**src/rtl/multicycle_controller.sv**
```systemverilog
// multicycle_controller
//   Control FSM for a multicycle RV32I-style datapath. Each instruction walks
//   FETCH -> DECODE -> EXEC [-> MEM] [-> WB]. Unsupported encodings park the
//   controller in TRAP until reset.
//
// Ports
//   sysCLK         clock, rising edge
//   pRST           asynchronous active-high reset
//   instr[31:0]    instruction word, valid while state is FETCH
//   BrEq, BrLt     rs1/rs2 comparator results
//   memReady       data-memory completion, sampled in MEM
//   PCWEn, PCSel   PC write enable / select (0 = PC+4, 1 = ALU)
//   IRWEn          instruction register write enable
//   ASel, BSel     ALU operand selects (ASel 1 = PC, BSel 1 = immediate)
//   BrUn           unsigned branch compare
//   MemReq, MemRW  data-memory request / direction (1 = write)
//   RegWEn         register file write enable
//   ImmSel[2:0]    immediate format (I, S, SB, U, UJ)
//   ALUSel[3:0]    ALU operation
//   WBSel[1:0]     write-back source (ALU, memory, PC+4)
//   state[2:0]     current FSM state
//   illegal        high while trapped
//   retired        count of PC updates, wraps
module multicycle_controller #(
    parameter int unsigned CNT_W = 16
) (
    input  logic             sysCLK,
    input  logic             pRST,
    input  logic [31:0]      instr,
    input  logic             BrEq,
    input  logic             BrLt,
    input  logic             memReady,
    output logic             PCWEn,
    output logic             PCSel,
    output logic             IRWEn,
    output logic             ASel,
    output logic             BSel,
    output logic             BrUn,
    output logic             MemReq,
    output logic             MemRW,
    output logic             RegWEn,
    output logic [2:0]       ImmSel,
    output logic [3:0]       ALUSel,
    output logic [1:0]       WBSel,
    output logic [2:0]       state,
    output logic             illegal,
    output logic [CNT_W-1:0] retired
);

    typedef enum logic [2:0] {
        S_FETCH  = 3'd0,
        S_DECODE = 3'd1,
        S_EXEC   = 3'd2,
        S_MEM    = 3'd3,
        S_WB     = 3'd4,
        S_TRAP   = 3'd5
    } state_t;

    typedef enum logic [3:0] {
        ALU_ADD   = 4'd0,
        ALU_SUB   = 4'd1,
        ALU_SLL   = 4'd2,
        ALU_SLT   = 4'd3,
        ALU_SLTU  = 4'd4,
        ALU_XOR   = 4'd5,
        ALU_SRL   = 4'd6,
        ALU_SRA   = 4'd7,
        ALU_OR    = 4'd8,
        ALU_AND   = 4'd9,
        ALU_PASSB = 4'd10
    } alu_t;

    typedef enum logic [2:0] {
        IMM_I  = 3'd0,
        IMM_S  = 3'd1,
        IMM_SB = 3'd2,
        IMM_U  = 3'd3,
        IMM_UJ = 3'd4
    } imm_t;

    state_t           state_q, state_d;
    logic [31:0]      ir_q;
    logic [CNT_W-1:0] retired_q;

    logic [6:0] opcode;
    logic [2:0] funct3;
    logic [6:0] funct7;
    logic       ir_unused;

    assign opcode    = ir_q[6:0];
    assign funct3    = ir_q[14:12];
    assign funct7    = ir_q[31:25];
    // Register and immediate fields belong to the datapath, not the controller.
    assign ir_unused = ^{ir_q[24:15], ir_q[11:7]};

    logic is_r, is_i, is_load, is_store, is_branch;
    logic is_lui, is_auipc, is_jal, is_jalr;
    logic known_op, decode_bad;

    always_comb begin
        is_r      = (opcode == 7'b0110011);
        is_i      = (opcode == 7'b0010011);
        is_load   = (opcode == 7'b0000011);
        is_store  = (opcode == 7'b0100011);
        is_branch = (opcode == 7'b1100011);
        is_lui    = (opcode == 7'b0110111);
        is_auipc  = (opcode == 7'b0010111);
        is_jal    = (opcode == 7'b1101111);
        is_jalr   = (opcode == 7'b1100111);
        known_op  = is_r | is_i | is_load | is_store | is_branch |
                    is_lui | is_auipc | is_jal | is_jalr;

        decode_bad = !known_op;
        if (is_r) begin
            if (funct7 != 7'b0000000 && funct7 != 7'b0100000)
                decode_bad = 1'b1;
            if (funct7 == 7'b0100000 && funct3 != 3'b000 && funct3 != 3'b101)
                decode_bad = 1'b1;
        end
        if (is_branch && (funct3 == 3'b010 || funct3 == 3'b011))
            decode_bad = 1'b1;
        if (is_i && (funct3 == 3'b001 || funct3 == 3'b101) &&
            funct7 != 7'b0000000 && funct7 != 7'b0100000)
            decode_bad = 1'b1;
    end

    logic taken;

    always_comb begin
        case (funct3)
            3'b000:  taken = BrEq;
            3'b001:  taken = !BrEq;
            3'b100:  taken = BrLt;
            3'b101:  taken = !BrLt;
            3'b110:  taken = BrLt;
            3'b111:  taken = !BrLt;
            default: taken = 1'b0;
        endcase
    end

    // ALU-side controls depend only on IR, held steady through EXEC/MEM/WB.
    logic alu_active;
    alu_t alu_c;
    imm_t imm_c;
    logic asel_c, bsel_c, brun_c;

    always_comb begin
        alu_c  = ALU_ADD;
        imm_c  = IMM_I;
        asel_c = 1'b0;
        bsel_c = 1'b0;
        brun_c = 1'b0;
        alu_active = (state_q == S_EXEC) || (state_q == S_MEM) || (state_q == S_WB);
        if (alu_active) begin
            if (is_r || is_i) begin
                bsel_c = is_i;
                case (funct3)
                    3'b000:  alu_c = (is_r && ir_q[30]) ? ALU_SUB : ALU_ADD;
                    3'b001:  alu_c = ALU_SLL;
                    3'b010:  alu_c = ALU_SLT;
                    3'b011:  alu_c = ALU_SLTU;
                    3'b100:  alu_c = ALU_XOR;
                    3'b101:  alu_c = ir_q[30] ? ALU_SRA : ALU_SRL;
                    3'b110:  alu_c = ALU_OR;
                    default: alu_c = ALU_AND;
                endcase
            end else if (is_load || is_jalr) begin
                bsel_c = 1'b1;
            end else if (is_store) begin
                bsel_c = 1'b1;
                imm_c  = IMM_S;
            end else if (is_branch) begin
                asel_c = 1'b1;
                bsel_c = 1'b1;
                imm_c  = IMM_SB;
                brun_c = funct3[1];
            end else if (is_jal) begin
                asel_c = 1'b1;
                bsel_c = 1'b1;
                imm_c  = IMM_UJ;
            end else if (is_auipc) begin
                asel_c = 1'b1;
                bsel_c = 1'b1;
                imm_c  = IMM_U;
            end else if (is_lui) begin
                bsel_c = 1'b1;
                imm_c  = IMM_U;
                alu_c  = ALU_PASSB;
            end
        end
    end

    logic       pcwen_c, pcsel_c, irwen_c, memreq_c, memrw_c, regwen_c;
    logic [1:0] wbsel_c;

    always_comb begin
        state_d  = state_q;
        pcwen_c  = 1'b0;
        pcsel_c  = 1'b0;
        irwen_c  = 1'b0;
        memreq_c = 1'b0;
        memrw_c  = 1'b0;
        regwen_c = 1'b0;
        wbsel_c  = 2'b00;
        case (state_q)
            S_FETCH: begin
                irwen_c = 1'b1;
                state_d = S_DECODE;
            end
            S_DECODE: begin
                state_d = decode_bad ? S_TRAP : S_EXEC;
            end
            S_EXEC: begin
                if (is_branch) begin
                    pcwen_c = 1'b1;
                    pcsel_c = taken;
                    state_d = S_FETCH;
                end else if (is_load || is_store) begin
                    state_d = S_MEM;
                end else begin
                    state_d = S_WB;
                end
            end
            S_MEM: begin
                memreq_c = 1'b1;
                memrw_c  = is_store;
                if (memReady) begin
                    if (is_store) begin
                        pcwen_c = 1'b1;
                        state_d = S_FETCH;
                    end else begin
                        state_d = S_WB;
                    end
                end
            end
            S_WB: begin
                regwen_c = 1'b1;
                pcwen_c  = 1'b1;
                pcsel_c  = is_jal || is_jalr;
                if (is_load)
                    wbsel_c = 2'b01;
                else if (is_jal || is_jalr)
                    wbsel_c = 2'b10;
                state_d = S_FETCH;
            end
            S_TRAP: begin
                state_d = S_TRAP;
            end
            default: begin
                state_d = S_FETCH;
            end
        endcase
    end

    always_ff @(posedge sysCLK or posedge pRST) begin
        if (pRST) begin
            state_q   <= S_FETCH;
            ir_q      <= '0;
            retired_q <= '0;
        end else begin
            state_q <= state_d;
            if (irwen_c)
                ir_q <= instr;
            if (pcwen_c)
                retired_q <= retired_q + CNT_W'(1);
        end
    end

    // Reset gates the enables directly so they drop without waiting for a clock.
    assign PCWEn   = pcwen_c  & ~pRST;
    assign IRWEn   = irwen_c  & ~pRST;
    assign MemReq  = memreq_c & ~pRST;
    assign MemRW   = memrw_c  & ~pRST;
    assign RegWEn  = regwen_c & ~pRST;
    assign PCSel   = pcsel_c;
    assign WBSel   = wbsel_c;
    assign ASel    = asel_c;
    assign BSel    = bsel_c;
    assign BrUn    = brun_c;
    assign ImmSel  = imm_c;
    assign ALUSel  = alu_c;
    assign state   = state_q;
    assign illegal = (state_q == S_TRAP);
    assign retired = retired_q;

endmodule

```
**config.mk**
```make
export PLATFORM = ihp-sg13g2
export DESIGN_NAME = multicycle_controller
export DESIGN_NICKNAME = d
export VERILOG_FILES = /design/src/rtl/multicycle_controller.sv
export SDC_FILE = /design/constraint.sdc
export NUM_CORES = 1
export LEC_CHECK = 0
export BUFFER_PORTS_ARGS = -buffer_cell sg13g2_buf_2
export CORE_MARGIN = 22
export CORE_UTILIZATION = 55
export CTS_CLUSTER_DIAMETER = 120
export DETAILED_ROUTE_END_ITERATION = 6
export GPL_TIMING_DRIVEN = 1
export MAX_ROUTING_LAYER = Metal4
export PLACE_DENSITY = 0.91
export SYNTH_ARGS = -nofsm -noshare
export SYNTH_HDL_FRONTEND = slang
export SYNTH_SLANG_ARGS = --single-unit
```
**constraint.sdc**
```tcl
create_clock -name sysCLK -period 2.3 [get_ports sysCLK]
set_input_delay 0.23 -clock sysCLK [delete_from_list [all_inputs] [get_ports sysCLK]]
set_output_delay 0.23 -clock sysCLK [all_outputs]
set_load 0.01 [all_outputs]
```
; ---- Word level (Yosys, flattened, before mapping)
; Index checks and enable logic that the tools add are counted.
[classes]
mux = 64
n_bitwise = 14
reduce_logical = 25
n_eq_ne = 25
n_addsub = 1
[ops]
columns = operator, n
row1 = 1-bit 2-to-1 mux, 35
row2 = 3-bit 2-to-1 mux, 11
row3 = 4-bit 2-to-1 mux, 8
row4 = "7-bit by 6-bit == test with 1-bit output, second input constant", 4
row5 = 4-bit one-hot mux with 7 select lines, 1
row6 = "7-bit == test, second input constant", 3
row7 = "3-bit == test, second input constant", 6
row8 = "16-bit by 1-bit adder with 16-bit output, second input constant", 1
row9 = 3-bit one-hot mux with 5 select lines, 1
row10 = "7-bit by 5-bit == test with 1-bit output, second input constant", 2
row11 = "3-bit by 2-bit == test with 1-bit output, second input constant", 4
row12 = 2-bit 2-to-1 mux, 5
row13 = 1-bit logical AND, 8
row14 = 1-bit logical OR, 8
row15 = 1-bit bitwise OR, 8
row16 = "7-bit by 2-bit == test with 1-bit output, second input constant", 1
row17 = "7-bit by 6-bit inequality test with 1-bit output, second input constant", 1
row18 = 7-bit nonzero test, 1
row19 = "3-bit by 1-bit == test with 1-bit output, second input constant", 2
row20 = 3-bit logical NOT, 2
row21 = 1-bit AND, 5
row22 = 1-bit one-hot mux with 4 select lines, 1
row23 = 2-bit OR reduction, 2
row24 = 1-bit logical NOT, 3
row25 = 6 further kinds, 6
[word_totals]
regBits = 51
out_inout_bits = 38
input_bits = 37
word_cells = 132

; ---- Depth between registers and ports, before layout
; Gate-level depths: netlist (run 1).
[logic_depth]
depth_word = 17
depth_mapped = 7
depth_no_buf = 6

; ---- Worst setup path before layout (run 1)
; OpenSTA, ideal clock, no wires.
[synth_timing]
path_type = register to register
start = reg ir_q[3]
end = reg retired_q[15] (netlist: retired[15])
t_arrival_ns = 1.267
path_stages_with_launch = 8
required_ns = 2.177
slack_ns = 0.910
cell_sequence = dfrbpq_1 > nand3b_1 > or4_1 > or2_1 > o21ai_1 > buf_8 > nand4_1 > xnor2_1
[synth_between]
elab_chain_cells = 4
word_cells_on_any_way = 6
classes_between = eq/ne (2) / mux (4)
[synth_lines]
columns = element, line_no
row1 = start: declaration, 82  ; logic [31:0] ir_q;
row2 = start signal: assignment, 263  ; ir_q <= instr;
row3 = 7-bit by 6-bit == test with 1-bit output, 104  ; is_store = (opcode == 7'b0100011);
row4 = 1-bit 2-to-1 mux, 228  ; if (is_store) begin
row5 = 1-bit 2-to-1 mux, 227  ; if (memReady) begin
row6 = 1-bit one-hot mux with 3 select lines *, 205  ; case (state_q)
row7 = end signal: assignment, 265  ; retired_q <= retired_q + CNT_W'(1);
row8 = end: declaration, 83  ; logic [CNT_W-1:0] retired_q;
; Mark *: on every way between the ends. The rest lies on a longest branch, timed or not.
; A chain may end at the register's enable or synchronous reset.

; ---- Worst setup path in the final report (run 1)
[layout_timing]
start = reg ir_q[3]
end = reg retired_q[14] (netlist: retired[14])
; Same word-level chain as after synthesis.

==> impl_results.md, run 1 <==
* DR vias at approximately 1,700
* Post-CTS setup buffers at 0
* CTS sink cnt at 36
* Max VDD drop at roughly 4.6 mV
* DRC at 0
* RSZ-0062 raised after global routing: no
* Post-route ant nets at 0
* Synth top area share at between 40% and 50%
* Nets at 326
* Synthesized instance count at about 210
* GRT Total Usage at 9.15%
* Seq cells post-synth at 36
* Worst Hold Depth at 3
* Hold_buf cts at 0
* HP Class: primary input to flip-flop
* Root Driver: buf_4
* YS warnings at 1
* Final core utilization at 67.0%
* Max-cap violations at 0
* Worst skew pair latency at between 200 and 250 ps
* Slew Viols, Final at 0
* Slew @ Worst Pin at about 340 ps
* ANT cells at 0
* Max frequency at 0.560 GHz
* Crit path cell chain: nand3b_1 -> or4_1 -> or2_1 -> o21ai_1 -> buf_1 -> nand4_1 -> xnor2_1
* Top cells by area, synth: dfrbpq_1, mux2_1, xnor2_1
* Area grow syn2layout at 20.2%
* Antenna violations before repair at 0
* Largest net degree at the start of global routing at 9
* Initial DRC count at 94
* Critical path arrival at about 1900 ps
* Initial core utilization at a little under three fifths
* Synth Area per Inst at ~17 µm²
* Vias per cell at around 5.8
* Core area at 6360 µm²
* CP Capture Type: flip-flop
* Die width at around 120 µm
* Reg2reg setup slack at about 500 ps
* Post-route minimum period at about 1800 ps
* Total grt overflow at 0
* Final Hold Vio Count at 0
* Dpl hpwl at 5.75 mm
* First-pass DRT Iterations at 4
* Final Worst Setup Slack at around 520 ps
* RD Place Congestion at approximately 0.7
* P_leak at approximately 150 nW
* Yosys cell types at 26
* CTS tree: built
* Port buffer count at slightly below 60
* Vias in the first global route at 1,707
* H-tree levels at 3
* First-pass GRT wire length at about 11 mm
* Crit path launch type: flip-flop
* Power Dens Cells at 499 nW/µm²
* Syn_nets at between 200 and 250
* Max-fanout violation count at 0
* CP Class: flip-flop to flip-flop
* Outcome: finished, final reports clean
* CTS max path bufs at 2
* Critical path required time at about 2400 ps
* Worst r2r path cells at 7
* Die area at 15,400 µm²
* # rows at 21
* Die height at between 100 and 150 µm
* Crit-path max cell delay at approximately 300 ps
* # setup viols final at 0
* Well Taps at 0
* Resized cells post-CTS at 0
* Tcrit/Tclk final at between 70% and 80%
* WL final at around 7.1 mm
* Crit-path max FO at 8
* Reg clk slew, reported paths at around 40 ps
* Register area share after synthesis at around half
* Slowest CP cell: o21ai_1
* Slew HR at roughly 86%
* Clock skew at roughly 7.5 ps
* Pre-CTS setup slack at about 560 ps
* Layout cell share with drive strength beyond 1 at 23.4%
* IO Count at 75
* Synthesized area at 3550 µm²
* Setup_tns at 0 ps
* Largest area contributor in the netlist: dfrbpq_1
* WL per Instance at between 20 and 25 µm
* Num CTS Buffers at 9
==> metrics by stage <==
step	cell area [µm²]	std cells	hold slack [ps]	total power, mW
2_1_floorplan	3550	212	285	1.66
3_3_place_gp	4110	278	269	1.82
6_report	4260	291	167	2.12
4_1_cts	4260	291	162	2.13
5_1_grt	4260	291	142	2.24
3_5_place_dp	4110	278	273	1.84
==> worst paths after layout <==
kind / from / to
setup / recovery: ir_q[3]$_DFFE_PP0P_ / retired[14]$_DFFE_PP0P_
hold reg to reg: retired[15]$_DFFE_PP0P_ / retired[15]$_DFFE_PP0P_
min in group asynchronous: pRST / retired[10]$_DFFE_PP0P_
setup reg to reg: ir_q[3]$_DFFE_PP0P_ / retired[14]$_DFFE_PP0P_
max in group asynchronous: pRST / ir_q[13]$_DFFE_PP0P_
hold / removal: instr[14] / ir_q[14]$_DFFE_PP0P_
==> report_power, final <==
| part | switching [mW] | internal [mW] |
|---|---|---|
| Clock | 0.139 | 0.148 |
| Combinational | 0.283 | 0.269 |
| Sequential | 0.145 | 1.14 |
| Total | 0.567 | 1.56 |
==> critical path: cells and delay by family, from the launching register on <==
family          cells  cell delay (ps)
flops               1              200
simple gates        4              840
buf+inv             1              220
xor+xnor            1              120
compound gates      1              300
==> final cells by class <==
type | count | area, µm²
Clock buffer | 9 | 131
Clock inverter | 4 | 21.8
Fill cell | 319 | 2100
Inverter | 10 | 54.4
Multi-Input combinational cell | 160 | 1660
Sequential cell | 36 | 1760
Timing Repair Buffer | 72 | 630
==> flip-flops by register name, indices dropped and copies added (netlist names) <==
name,cells
ir_q,17
state,3
retired,16
==> cell families after synthesis <==
| group | after synthesis | synth area share (%) |
|---|---|---|
| simple gates | 96 | 24.0 |
| compound gates | 36 | 10.2 |
| flops | 36 | 49.7 |
| xor+xnor | 16 | 6.55 |
| buf+inv | 16 | 3.43 |
| mux | 12 | 6.14 |
==> synthesized netlist by cell type <==
library cell / instances
buf_1: 4
a21o_1: 3
mux2_1: 12
a22oi_1: 4
nor2_1: 18
and2_1: 10
a221oi_1: 3
xor2_1: 2
nand2b_1: 9
inv_1: 10
buf_4: 1
nand3b_1: 4
buf_8: 1
or4_1: 2
and3_1: 2
o21ai_1: 14
nand3_1: 11
nand4_1: 5
xnor2_1: 14
nand2_1: 19
nor2b_1: 6
nor3_1: 7
dfrbpq_1: 36
a21oi_1: 12
or2_1: 1
nor4_1: 2
==> cell usage in the layout (no fill, tap or decap) <==
master,count
buf_2,59
dfrbpq_1,36
nand2_1,19
nor2_1,18
inv_1,14
o21ai_1,14
xnor2_1,14
buf_1,13
mux2_1,12
a21oi_1,12
nand3_1,11
and2_1,10
nand2b_1,9
buf_4,9
nor3_1,7
nor2b_1,6
nand4_1,5
nand3b_1,4
a22oi_1,4
a221oi_1,3
a21o_1,3
or4_1,2
nor4_1,2
xor2_1,2
and3_1,2
or2_1,1
==> layer usage <==
metal / share of wire [%] / track usage (%) / vias to the layer above / routed length [µm]
Metal5: 0 / - / - / 0
Metal4: 2.1 / 0 / 0 / 150
Metal3: 44 / 9.89 / 32 / 3140
Metal2: 54 / 17.3 / 740 / 3850
Metal1: - / - / 915 / -
(Power assumes the default switching activity.)
==> run 2: changes to the inputs <==
Settings changed: CORE_ASPECT_RATIO from default to 1.75, CORE_UTILIZATION 55 to 51, PLACE_DENSITY 0.91 to 0.85.
Clock period 2.3 ns to 1.8 ns, I/O delays scaled along.
==> impl_results.md, run 2 (synthesis results as in run 1) <==
* Outcome: finished, final reports clean
* Setup_tns at 0 ps
* Num CTS Buffers at 9
* Nets at 333
* # setup viols final at 0
* WL final at 7.36 mm
* Tcrit/Tclk final at about nine tenths
* Post-route ant nets at 0
* CTS max path bufs at 2
* Post-route minimum period at roughly 1600 ps
* Port buffer count at 59
* Clock share of power at a little over an eighth
* Layout cell share with drive strength beyond 1 at a little under a quarter
* Crit-path max FO at 7
* P_int at 2.01 mW
* First-pass GRT wire length at between 10 and 15 mm
* Reg clk slew, reported paths at ~40 ps
* Critical path arrival at 1690 ps
* Max reg flops at 17
* Min-delay src: instr[14]
* R2r endpoint: retired[5]$_DFFE_PP0P_
* Slowest CP cell: o21ai_1
* Crit-path max cell delay at about 300 ps
* DRC at 0
* Cell area after placement at 4170 µm²
* GRT Total Usage at under 10%
* Core area at 6660 µm²
* Metal4 wire len at between 200 and 250 µm
* # rows at 28
* CP delay by family, top: simple AND/OR/NAND/NOR gates
* WL per Instance at 24.7 µm
* Power Dens Cells at 633 nW/µm²
* Resized cells post-CTS at 0
* Logic pwr share at between 20 and 30%
* HP Class: primary input to flip-flop
* Post-CTS setup buffers at 0
* Max-cap violations at 0
* CTS tree: built
* Vias in the first global route at about 1,800
* Design Area, Final at 4330 µm²
* Worst r2r path cells at 7
* Dpl hpwl at roughly 6 mm
* RSZ-0062 raised after global routing: no
* ANT cells at 0
* Hold_buf cts at 0
* Die area at ~17,000 µm²
* RD Place Congestion at 0.648
* Reg2reg setup slack at between 200 and 250 ps
* Total grt overflow at 0
* Sequential power share at around three fifths
* Number of fill cells at 371
* Most common cell after layout, fill and taps aside: buf_2
* Sw Pwr at roughly 0.73 mW
* CP Capture Type: flip-flop
* Final core utilization at 65.0%
* Max frequency at between 0.6 and 0.7 GHz
* Largest net degree at the start of global routing at 9
* P_leak at between 150 and 200 nW
* H-tree levels at 3
* Die width at about 110 µm
* CTS sink cnt at 36
* Die height at around 150 µm
* Slew HR at 83.1%
* IO Count at between 70 and 80
* Root Driver: buf_4
* Commonest non-fill, non-tap cells in the layout: buf_2, dfrbpq_1, nand2_1, buf_1, nor2_1
* Area grow syn2layout at 22.1%
* Well Taps at 0
* Vias per cell at between 5 and 6
* Antenna violations before repair at 0
* DR vias at approximately 1,700
* Max VDD drop at between 8 and 9 mV
* CP Class: flip-flop to flip-flop
* Hold worst-path end: ir_q[14]$_DFFE_PP0P_
* Slew Viols, Final at 0
* Initial DRC count at 140
* Max-fanout violation count at 0
* Initial core utilization at 53.3%
* Worst skew pair latency at ~220 ps
* First-pass DRT Iterations at 4
* Buf/Inv on CP at 1
* Worst Hold Depth at 3
* Metal2 WL at around 4.2 mm
* Clock skew at around 3.2 ps
* Crit path cell chain: nand2b_1 -> or4_1 -> or2_1 -> o21ai_1 -> buf_8 -> nand4_1 -> xnor2_1
* Slew @ Worst Pin at roughly 420 ps
* WL Metal3 at 2.95 mm
* Critical path required time at 1900 ps
* Switching Share at 26.7%
* Worst reg2reg path startpoint: ir_q[4]$_DFFE_PP0P_
* Crit path launch type: flip-flop
* Final Hold Vio Count at 0
* Biggest register: ir_q
-- run 2: cell count changes in the layout (fill, tap and decap cells not counted) --
cell and delta:
buf_1 +6, buf_8 +1
-- run 2: how the worst max path moves through the flow --
stage / startpoint / end / slack, ps / cells after the start
global placement: ir_q[4]$_DFFE_PP0P_ / retired[5]$_DFFE_PP0P_ / 260 / 7
detailed placement: ir_q[4]$_DFFE_PP0P_ / retired[5]$_DFFE_PP0P_ / 230 / 7
global route: ir_q[3]$_DFFE_PP0P_ / PCWEn / 80 / 8
finish: ir_q[4]$_DFFE_PP0P_ / retired[5]$_DFFE_PP0P_ / 210 / 7
CTS: ir_q[3]$_DFFE_PP0P_ / PCWEn / 200 / 8
floorplan: ir_q[3]$_DFFE_PP0P_ / retired[15]$_DFFE_PP0P_ / 410 / 7
-- run 2: tightest hold or removal path, stage by stage --
cell and delay (ps):
buf_2 60, nand2_1 30, o21ai_1 40
-- run 2: final cells by class --
type	count	area [µm²]	area share [%]
clock buffers	9	131	3.02
clock inverters	4	21.8	0.503
inverters	10	54.4	1.26
multi-input cells	160	1660	38.4
flip-flops and latches	36	1760	40.8
repair buffers	79	697	16.1
-- run 2: power by group through the flow --
| stage | clock, mW | sequential, mW | combinational (mW) |
|---|---|---|---|
| 2_1_floorplan | 0 | 1.61 | 0.508 |
| 3_3_place_gp | 0 | 1.63 | 0.729 |
| 3_5_place_dp | 0 | 1.65 | 0.748 |
| 4_1_cts | 0.371 | 1.63 | 0.754 |
| 5_1_grt | 0.402 | 1.66 | 0.835 |
| 6_report | 0.362 | 1.63 | 0.748 |
-- run 2: per-layer routing --
metal	share of wire (%)	track usage, %	up-vias
Metal2	57	18.6	747
Metal1	-	-	934
Metal4	3.2	0	0
Metal3	40	8.48	44
Metal5	0	-	-
-- run 2: through the flow --
| step | power (mW) | cells | setup slack, ps | hold WS [ps] |
|---|---|---|---|---|
| 2_1_floorplan | 2.12 | 212 | 410 | 276 |
| 3_3_place_gp | 2.36 | 285 | 256 | 269 |
| 3_5_place_dp | 2.39 | 285 | 228 | 285 |
| 4_1_cts | 2.76 | 298 | 201 | 111 |
| 5_1_grt | 2.90 | 298 | 75.7 | 100 |
| 6_report | 2.74 | 298 | 211 | 116 |
==> run 3: changes to the inputs <==
Settings changed: CAP_MARGIN from default to 20, RECOVER_POWER from default to 50.
==> impl_results.md, run 3 (synthesis results as in run 1) <==
* Outcome: finished, final reports clean
* Max reg flops at 17
* Critical path required time at roughly 1900 ps
* ANT cells at 0
* DRC at 0
* CP Class: flip-flop to flip-flop
* CTS max path bufs at 2
* Dpl hpwl at about 6.0 mm
* Switching Share at 26.8%
* Final Worst Setup Slack at between 200 and 250 ps
* P_int at between 1.5 and 2 mW
* Root Driver: buf_4
* Power Dens Cells at between 600 and 700 nW/µm²
* Largest net degree at the start of global routing at 9
* GRT Total Usage at ~9%
* Initial DRC count at 128
* Max frequency at 0.631 GHz
* CTS tree: built
* Worst skew pair latency at ~220 ps
* DR vias at 1,737
* Hold_buf cts at 0
* Max-fanout violation count at 0
* Design Area, Final at 4290 µm²
* First-pass GRT wire length at roughly 11 mm
* Clock skew at 3.90 ps
* Slowest CP cell: o21ai_1
* Die area at between 15,000 and 20,000 µm²
* Critical path arrival at between 1500 and 2000 ps
* # rows at 28
* Nets at approximately 330
* Area grow syn2layout at 21.0%
* Antenna violations before repair at 0
* Slew Viols, Final at 0
* Overall power at roughly 2.7 mW
* Max-cap violations at 0
* Slew @ Worst Pin at roughly 420 ps
* H-tree levels at 3
* Well Taps at 0
* Clock share of power at around an eighth
* Setup_tns at 0 ps
* Final Hold Vio Count at 0
* Biggest register: ir_q
* Resized cells post-CTS at 0
* Port buffer count at 59
* RSZ-0062 raised after global routing: no
* Die width at 107 µm
* Vias per cell at 5.83
* Num CTS Buffers at 9
* Reg clk slew, reported paths at ~40 ps
* Crit path launch type: flip-flop
* WL final at between 7 and 8 mm
* HP Class: primary input to flip-flop
* Logic pwr share at about 27%
* Post-route minimum period at 1580 ps
* Commonest non-fill, non-tap cells in the layout: buf_2, buf_1, dfrbpq_1
* Crit path cell chain: nand2b_1 -> or4_1 -> or2_1 -> o21ai_1 -> buf_8 -> nand4_1 -> xnor2_1
* IO Count at 75
* RD Place Congestion at approximately 0.65
* CP Capture Type: flip-flop
* Post-CTS setup buffers at 0
* Vias in the first global route at 1,753
* P_leak at between 150 and 200 nW
* Initial core utilization at a little over half
* Total grt overflow at 0
* Core area at between 6000 and 7000 µm²
* WL per Instance at around 25 µm
* Max VDD drop at 8.02 mV
* # setup viols final at 0
* CTS sink cnt at 36
* Post-route ant nets at 0
* Die height at 154 µm
* Crit-path max FO at 7
* Layout cell share with drive strength beyond 1 at between 10% and 20%
* Sw Pwr at between 0.7 and 0.8 mW
* Sequential power share at 59.9%
* Slew HR at between 80% and 90%
* Cell area after placement at about 4200 µm²
* First-pass DRT Iterations at 4
* Tcrit/Tclk final at 88.0%
* Pre-CTS setup slack at about 230 ps
* Crit-path max cell delay at around 290 ps
run 3: changes by cell type in the layout (fill, tap and decap cells not counted):
| cell | delta |
|---|---|
| buf_2 | -20 |
| buf_1 | +20 |
run 3: path summary, 6_finish.rpt:
| kind | from | end | slack, ps | cells past startpoint |
|---|---|---|---|---|
| min in group asynchronous | pRST | retired[0]$_DFFE_PP0P_ | 300 | 2 |
| worst max-delay path | ir_q[4]$_DFFE_PP0P_ | retired[5]$_DFFE_PP0P_ | 220 | 7 |
| worst min register to register | retired[14]$_DFFE_PP0P_ | retired[14]$_DFFE_PP0P_ | 290 | 1 |
| worst max register to register | ir_q[4]$_DFFE_PP0P_ | retired[5]$_DFFE_PP0P_ | 220 | 7 |
| worst min-delay path | instr[14] | ir_q[14]$_DFFE_PP0P_ | 120 | 3 |
| max in group asynchronous | pRST | ir_q[29]$_DFFE_PP0P_ | 980 | 4 |
run 3: cell type report:
class | count | area [µm²]
fillers | 383 | 2360
flip-flops and latches | 36 | 1760
multi-input cells | 160 | 1660
repair buffers | 79 | 660
clock buffers | 9 | 131
inverters | 10 | 54.4
clock inverters | 4 | 21.8
run 3: layer usage:
layer | wire [µm] | GRT usage (%) | vias to the layer above
Metal3 | 2910 | 8.48 | 49
Metal1 | - | - | 932
Metal2 | 4160 | 18.6 | 756
Metal4 | 282 | 0 | 0
Metal5 | 0 | - | -
run 3: through the flow:
stage	util (%)	std cells	hold slack (ps)
global route	64.5	298	100
floorplan	-	212	276
global placement	62.7	285	269
finish	64.5	298	120
detailed placement	62.7	285	285
CTS	65.0	298	111
run 3: worst max-delay path: cells and delay by family (launching register included):
family / cells / cell delay, ps
AND/OR/NAND/NOR: 4 / 670
AO/OA/AOI/OAI: 1 / 290
flip-flops: 1 / 220
buffers and inverters: 1 / 170
XOR/XNOR: 1 / 120
run 3: power groups by stage:
stage	Combinational [mW]	Clock (mW)	Sequential (mW)
2_1_floorplan	0.508	0	1.61
3_3_place_gp	0.729	0	1.63
3_5_place_dp	0.748	0	1.65
4_1_cts	0.754	0.371	1.63
5_1_grt	0.820	0.402	1.66
6_report	0.731	0.360	1.63
